<file path="src/rtl/spi_cfg_pkg.sv">
// Shared frame constants, register addresses and FSM encoding for spi_cfg_peripheral.
package spi_cfg_pkg;

  localparam int FRAME_W = 16;

  localparam logic [6:0] ADDR_EN_OUT_LO = 7'h00;
  localparam logic [6:0] ADDR_EN_OUT_HI = 7'h01;
  localparam logic [6:0] ADDR_EN_PWM_LO = 7'h02;
  localparam logic [6:0] ADDR_EN_PWM_HI = 7'h03;
  localparam logic [6:0] ADDR_DUTY      = 7'h04;

  typedef enum logic [1:0] {
    ST_IDLE   = 2'd0,
    ST_SHIFT  = 2'd1,
    ST_COMMIT = 2'd2
  } state_t;

endpackage

</file>
<file path="src/rtl/cdc_sync_bit.sv">
// Single-bit synchroniser: SYNC_STAGES flip-flops with a selectable reset value.
module cdc_sync_bit #(
  parameter int unsigned SYNC_STAGES = 2,
  parameter logic        RST_VAL     = 1'b0
) (
  input  logic clk,
  input  logic rst_n,
  input  logic d,
  output logic q
);

  logic [SYNC_STAGES-1:0] ff;

  always_ff @(posedge clk or negedge rst_n) begin
    if (!rst_n) ff <= {SYNC_STAGES{RST_VAL}};
    else        ff <= {ff[SYNC_STAGES-2:0], d};
  end

  assign q = ff[SYNC_STAGES-1];

endmodule

</file>
<file path="src/rtl/spi_cfg_peripheral.sv">
// Write-only SPI mode-0 slave holding the five PWM configuration registers.
// Optional register readback on cipo is enabled by defining SPI_CFG_READBACK_EN.
module spi_cfg_peripheral
  import spi_cfg_pkg::*;
#(
  parameter int unsigned SYNC_STAGES = 2,
  parameter int unsigned NUM_REGS    = 5,
  parameter int unsigned ADDR_W      = 7,
  parameter int unsigned DATA_W      = 8
) (
  input  logic              clk,
  input  logic              rst_n,
  input  logic              sclk,
  input  logic              copi,
  input  logic              ncs,
  output logic              cipo,
  output logic [DATA_W-1:0] en_reg_out_7_0,
  output logic [DATA_W-1:0] en_reg_out_15_8,
  output logic [DATA_W-1:0] en_reg_pwm_7_0,
  output logic [DATA_W-1:0] en_reg_pwm_15_8,
  output logic [DATA_W-1:0] pwm_duty_cycle,
  output logic              cfg_update
);

  localparam int CNT_W = $clog2(FRAME_W + 2);
  localparam int IDX_W = $clog2(NUM_REGS);

  logic sclk_s, copi_s, ncs_s;
  logic sclk_d, ncs_d;
  logic sclk_rise, ncs_rise, ncs_fall;

  cdc_sync_bit #(.SYNC_STAGES(SYNC_STAGES), .RST_VAL(1'b0)) u_sync_sclk (
    .clk(clk), .rst_n(rst_n), .d(sclk), .q(sclk_s));
  cdc_sync_bit #(.SYNC_STAGES(SYNC_STAGES), .RST_VAL(1'b0)) u_sync_copi (
    .clk(clk), .rst_n(rst_n), .d(copi), .q(copi_s));
  cdc_sync_bit #(.SYNC_STAGES(SYNC_STAGES), .RST_VAL(1'b1)) u_sync_ncs (
    .clk(clk), .rst_n(rst_n), .d(ncs), .q(ncs_s));

  always_ff @(posedge clk or negedge rst_n) begin
    if (!rst_n) begin
      sclk_d <= 1'b0;
      ncs_d  <= 1'b1;
    end else begin
      sclk_d <= sclk_s;
      ncs_d  <= ncs_s;
    end
  end

  assign sclk_rise = sclk_s & ~sclk_d;
  assign ncs_rise  = ncs_s & ~ncs_d;
  assign ncs_fall  = ~ncs_s & ncs_d;

  state_t                 state;
  logic [FRAME_W-1:0]     sr;
  logic [CNT_W-1:0]       cnt;
  logic [SYNC_STAGES-1:0] live;
  logic                   armed;
  logic [DATA_W-1:0]      regs [NUM_REGS];
  logic [ADDR_W-1:0]      f_addr;
  logic [DATA_W-1:0]      f_data;
  logic                   frame_ok;

  assign f_addr   = sr[FRAME_W-2 -: ADDR_W];
  assign f_data   = sr[DATA_W-1:0];
  assign frame_ok = (cnt == CNT_W'(FRAME_W)) && sr[FRAME_W-1] && (32'(f_addr) < NUM_REGS);

  // The ncs synchroniser resets high, so a low pin at reset release would look like a
  // falling edge; `live` marks when ncs_s reflects the pin, and a high must be seen first.
  always_ff @(posedge clk or negedge rst_n) begin
    if (!rst_n) begin
      state      <= ST_IDLE;
      sr         <= '0;
      cnt        <= '0;
      live       <= '0;
      armed      <= 1'b0;
      cfg_update <= 1'b0;
      for (int unsigned i = 0; i < NUM_REGS; i++) regs[i] <= '0;
    end else begin
      live       <= {live[SYNC_STAGES-2:0], 1'b1};
      armed      <= armed | (live[SYNC_STAGES-1] & ncs_s);
      cfg_update <= 1'b0;
      case (state)
        ST_IDLE: begin
          if (ncs_fall && armed) begin
            state <= ST_SHIFT;
            sr    <= '0;
            cnt   <= '0;
          end
        end
        ST_SHIFT: begin
          if (ncs_rise) begin
            state <= ST_COMMIT;
          end else if (sclk_rise && !ncs_s) begin
            sr <= {sr[FRAME_W-2:0], copi_s};
            if (cnt != CNT_W'(FRAME_W + 1)) cnt <= cnt + 1'b1;
          end
        end
        ST_COMMIT: begin
          state <= ST_IDLE;
          if (frame_ok) begin
            for (int unsigned i = 0; i < NUM_REGS; i++)
              if (f_addr == ADDR_W'(i)) regs[i] <= f_data;
            cfg_update <= 1'b1;
          end
        end
        default: state <= ST_IDLE;
      endcase
    end
  end

  assign en_reg_out_7_0  = regs[IDX_W'(ADDR_EN_OUT_LO)];
  assign en_reg_out_15_8 = regs[IDX_W'(ADDR_EN_OUT_HI)];
  assign en_reg_pwm_7_0  = regs[IDX_W'(ADDR_EN_PWM_LO)];
  assign en_reg_pwm_15_8 = regs[IDX_W'(ADDR_EN_PWM_HI)];
  assign pwm_duty_cycle  = regs[IDX_W'(ADDR_DUTY)];

`ifdef SPI_CFG_READBACK_EN
  logic              sclk_fall;
  logic [DATA_W-1:0] rd_val;
  logic [DATA_W-2:0] rd_sr;

  assign sclk_fall = ~sclk_s & sclk_d;

  // After 8 bits the R/W flag and address sit in the low bits of the shift register.
  always_comb begin
    rd_val = '0;
    if (!sr[ADDR_W])
      for (int unsigned i = 0; i < NUM_REGS; i++)
        if (sr[ADDR_W-1:0] == ADDR_W'(i)) rd_val = regs[i];
  end

  always_ff @(posedge clk or negedge rst_n) begin
    if (!rst_n) begin
      cipo  <= 1'b0;
      rd_sr <= '0;
    end else if (state != ST_SHIFT || ncs_s) begin
      cipo  <= 1'b0;
      rd_sr <= '0;
    end else if (sclk_fall) begin
      if (cnt == CNT_W'(1 + ADDR_W)) begin
        cipo  <= rd_val[DATA_W-1];
        rd_sr <= rd_val[DATA_W-2:0];
      end else if (cnt > CNT_W'(1 + ADDR_W) && cnt < CNT_W'(FRAME_W)) begin
        cipo  <= rd_sr[DATA_W-2];
        rd_sr <= {rd_sr[DATA_W-3:0], 1'b0};
      end
    end
  end
`else
  assign cipo = 1'b0;
`endif

endmodule

</file>
<file path="config.mk">
export PLATFORM = asap7
export DESIGN_NAME = spi_cfg_peripheral
export DESIGN_NICKNAME = d
export VERILOG_FILES = /design/src/rtl/spi_cfg_pkg.sv /design/src/rtl/cdc_sync_bit.sv /design/src/rtl/spi_cfg_peripheral.sv
export SDC_FILE = /design/constraint.sdc
export NUM_CORES = 1
export LEC_CHECK = 0
export BUFFER_PORTS_ARGS = -buffer_cell BUFx2_ASAP7_75t_R
export CORE_UTILIZATION = 45
export CORNER = BC
export CTS_CLUSTER_SIZE = 14
export DETAILED_ROUTE_END_ITERATION = 10
export PLACE_DENSITY = 0.63
export SLEW_MARGIN = 15
export SYNTH_ARGS = -nofsm -noshare
export SYNTH_HDL_FRONTEND = slang
export SYNTH_HIERARCHICAL = 1
export SYNTH_MINIMUM_KEEP_SIZE = 0
export SYNTH_SLANG_ARGS = --single-unit
export TNS_END_PERCENT = 20
</file>
<file path="constraint.sdc">
# times in ps, capacitances in fF
create_clock -name clk -period 380 [get_ports clk]
set_input_delay 57 -clock clk [delete_from_list [all_inputs] [get_ports clk]]
set_output_delay 57 -clock clk [all_outputs]
set_load 1 [all_outputs]
</file>
==> results.md <==
- Worst Setup SP: state[0]
- Worst-Skew Late Latency: 48 ps
- PostCTS Resize Cnt: 0
- Final Hold Viols: 0
- Maximum vdd ir drop: 3.247 mV
- Synth cell types: 29
- Largest net degree at the start of global routing: 58
- CP Data Required Time: 413 ps
- GRT Residual Overflow: 0
- Ports: 47
- Max_slew headroom: 40.74%
- Compound-Gate Fraction of Synth Area: 23.41%
- CP Buf/Inv Count: 2
- Total of max-cap violations: 0
- CP endpoint: en_reg_out_7_0[0]
- Simple-Gate Fraction of Synth Area: about a tenth
- Post-layout min period: ~260 ps
- Area leader, netlist: DFFASRHQNx1
- Worst path slowest cell: DFFASRHQNx1
- DR vias/cell: 6.238
- Family with the most delay on the worst path: flip-flops
- Total track usage: under 10%
- Adder-Cell Fraction of Synth Area: 0%
- Synth Area per Inst: 0.1561 µm²
- Total Wirelength: 901 µm
- Drt drc: 0
- Crit path max fanout: 19
- Initial Util: 46.02%
- Top cells by area, synth: DFFASRHQNx1 (55%), AOI21x1 (9.0%), OA21x2 (7.9%)
- First-pass GRT wire length: ~1500 µm
- Postcts setup bufs: 0
- Slew Viols, Final: 0
- Post-DRT Antenna Nets: 0
- Pwr Total: 0.4377 mW
- Leak: roughly 25 nW
- Antenna diodes: 0
- Non-filler cells, final: just over 500
- Worst min path class: in2reg
- IO buf count: 45
- Synth warnings: 35
- Core Util, Final: 52.87%
- RSZ-0062 raised after global routing: no
- Crit path launch type: flop
- Die Y: 12.73 µm
- Synth Cell Area: 51.82 µm²
- Levels on crit path: 5
- XOR/XNOR Fraction of Synth Area: 0%
- Nets@finish: 439
- F_max: between 3000 and 4000 MHz
- CTS Root Cell: BUFx4
- Fillers: between 600 and 700
- Gpl congestion: 0.5251
- Clock Sinks: 75
- Critical Path Sink Type: flop
- Rows: 39
- Clock Tree Buf Depth: 2
- Setup tns final: 0 ps
- Hold buffers post-CTS: 0
- Core area: about 110 µm²
- Placed insts: roughly 500
- Worst-path cell chain: INVx3, OR5x1, BUFx3, OA21x2, AOI21x1
- Reg-to-Reg Start: state[0]
- Reg2reg setup slack: between 100 and 150 ps
- Layout Skew: ~3.8 ps
- R2R cell count: 5
- Period utilization: 67.28%
- Least-Margin Pin Slew: 189.6 ps
- Worst Path Arrival: 288 ps
- Main combinational cell family by area after synthesis: compound AO/OA/AOI/OAI gates
- 1st-pass router iterations: 4
- Vias in the first global route: 3131
- TritonCTS Buffers: 9
- Die area: 162.1 µm²
- Reg-to-reg endpoint: en_reg_out_7_0[0]
- Die Wd: roughly 13 µm
- PwrDens: 7352 mW/mm²
- Setup violations, final: 0
- Vias: 3219
- Detailed Place HPWL: 641.9 µm
- Max H-tree Level: 3
- Synth top area share: roughly 55%
- Sequential-to-total area share from yosys stat: 54.87%
- Mapped Cells: 332
- Initial DRC count: 115
- CTS tree: done
- CP peak stage delay: 84 ps
- Setup CP Type: reg2reg
- #FFs+latches synth: between 70 and 80
- Status: complete, no violations
- DR WL/cell: 1.746 µm
- Clock transition at path regs: 18 ps
- Area Overhead vs Synth: 14.89%
- Share of cells above drive strength 1: between 20% and 30%
-- sequential cells by signal, summed over array words and instances, names as in the netlist --
signal / cells
sclk_d: 1
ncs_d: 1
cfg_update: 1
en_reg_out_7_0: 8
live: 2
en_reg_out_15_8: 8
u_sync_sclk/ff: 2
state: 2
pwm_duty_cycle: 8
armed: 1
u_sync_copi/ff: 2
u_sync_ncs/ff: 2
en_reg_pwm_7_0: 8
sr: 16
en_reg_pwm_15_8: 8
cnt: 5
-- stage by stage --
stage | setup WS [ps] | hold slack [ps] | area, µm²
global placement | 130.4 | 31.63 | 57.93
finish | 124.3 | 7.081 | 59.53
CTS | 124.3 | 5.460 | 59.53
detailed placement | 128.0 | 32.32 | 57.93
global route | 114.8 | 2.987 | 59.53
floorplan | 202.2 | 30.83 | 54.97
-- cells by family after synthesis --
| kind of cell | after synthesis |
|---|---|
| compound gates | 109 |
| buf+inv | 90 |
| simple gates | 53 |
| flops | 75 |
| other cells | 5 |
-- worst min-delay path by stage --
stage            start           endpoint  depth (start not counted)
2_1_floorplan  live[0]            live[1]                          1
3_3_place_gp   live[0]            live[1]                          1
3_5_place_dp   live[0]            live[1]                          1
4_1_cts           copi  u_sync_copi/ff[0]                          1
5_1_grt           copi  u_sync_copi/ff[0]                          1
6_report          copi  u_sync_copi/ff[0]                          1
-- power breakdown --
| part | switching [mW] | internal, mW | leakage [nW] | total, mW |
|---|---|---|---|---|
| Clock | 0.112 | 0.0834 | 1.26 | 0.196 |
| Combinational | 0.0337 | 0.0126 | 16.5 | 0.0463 |
| Sequential | 0.0148 | 0.181 | 7.70 | 0.196 |
-- cells in the mapped netlist --
cell type / count
INVx2: 1
AOI21x1: 40
AOI22x1: 3
INVx1: 53
DFFASRHQNx1: 75
OR4x1: 17
OR4x2: 1
OA211x2: 1
AND4x1: 2
AND2x2: 3
AO21x1: 3
BUFx2: 18
AO32x1: 1
AND3x1: 1
TIEHIx1: 4
BUFx3: 3
INVx3: 7
OAI21x1: 21
OR5x1: 7
BUFx12f: 1
OA21x2: 40
NAND2x1: 6
NOR2x1: 6
OR3x1: 2
BUFx6f: 7
OR2x2: 4
NAND2x2: 1
AND5x1: 3
TIELOx1: 1
-- worst register-to-register path: cells and delay by family, from the launching register on --
kind	cells	stage delay, ps
compound gates	2	32
buf+inv	2	55
simple gates	1	71
flops	1	84
-- layout by cell type, fill, tap and decap left out, types with 2 or more instances in the layout --
| master | netlist | routed |
|---|---|---|
| TIEHIx1 | 4 | 76 |
| DFFASRHQNx1 | 75 | 75 |
| INVx1 | 53 | 53 |
| BUFx2 | 18 | 45 |
| OA21x2 | 40 | 40 |
| AOI21x1 | 40 | 40 |
| OAI21x1 | 21 | 21 |
| OR4x1 | 17 | 17 |
| INVx3 | 7 | 9 |
| BUFx4 | 0 | 9 |
| OR5x1 | 7 | 7 |
| NAND2x1 | 6 | 6 |
| NOR2x1 | 6 | 6 |
| OR2x2 | 4 | 4 |
| AO21x1 | 3 | 3 |
| AND5x1 | 3 | 3 |
| AND2x2 | 3 | 3 |
| AOI22x1 | 3 | 3 |
| INVx5 | 0 | 3 |
| BUFx3 | 3 | 3 |
| AND4x1 | 2 | 2 |
| OR3x1 | 2 | 2 |
-- layer usage --
metal	vias to the layer above	global-route usage, %	wire length, µm
M2	1802	15.67	345
M3	167	14.61	457
M4	32	2.539	69
M7	-	0	0
M5	0	2.622	28
M1	1218	-	-
M6	0	0	0
-- area by class of cell --
cell class	count	area (µm²)	area share, %
Clock buffer	10	1.152	1.935
Multi-Input combinational cell	162	17.42	29.27
Sequential cell	75	28.43	47.76
Clock inverter	5	0.4520	0.7592
Tap cell	78	2.274	3.821
Inverter	61	2.887	4.849
Tie cell	77	3.368	5.658
Timing Repair Buffer	48	3.543	5.952
Note: power is estimated with default switching activity, not from simulation.
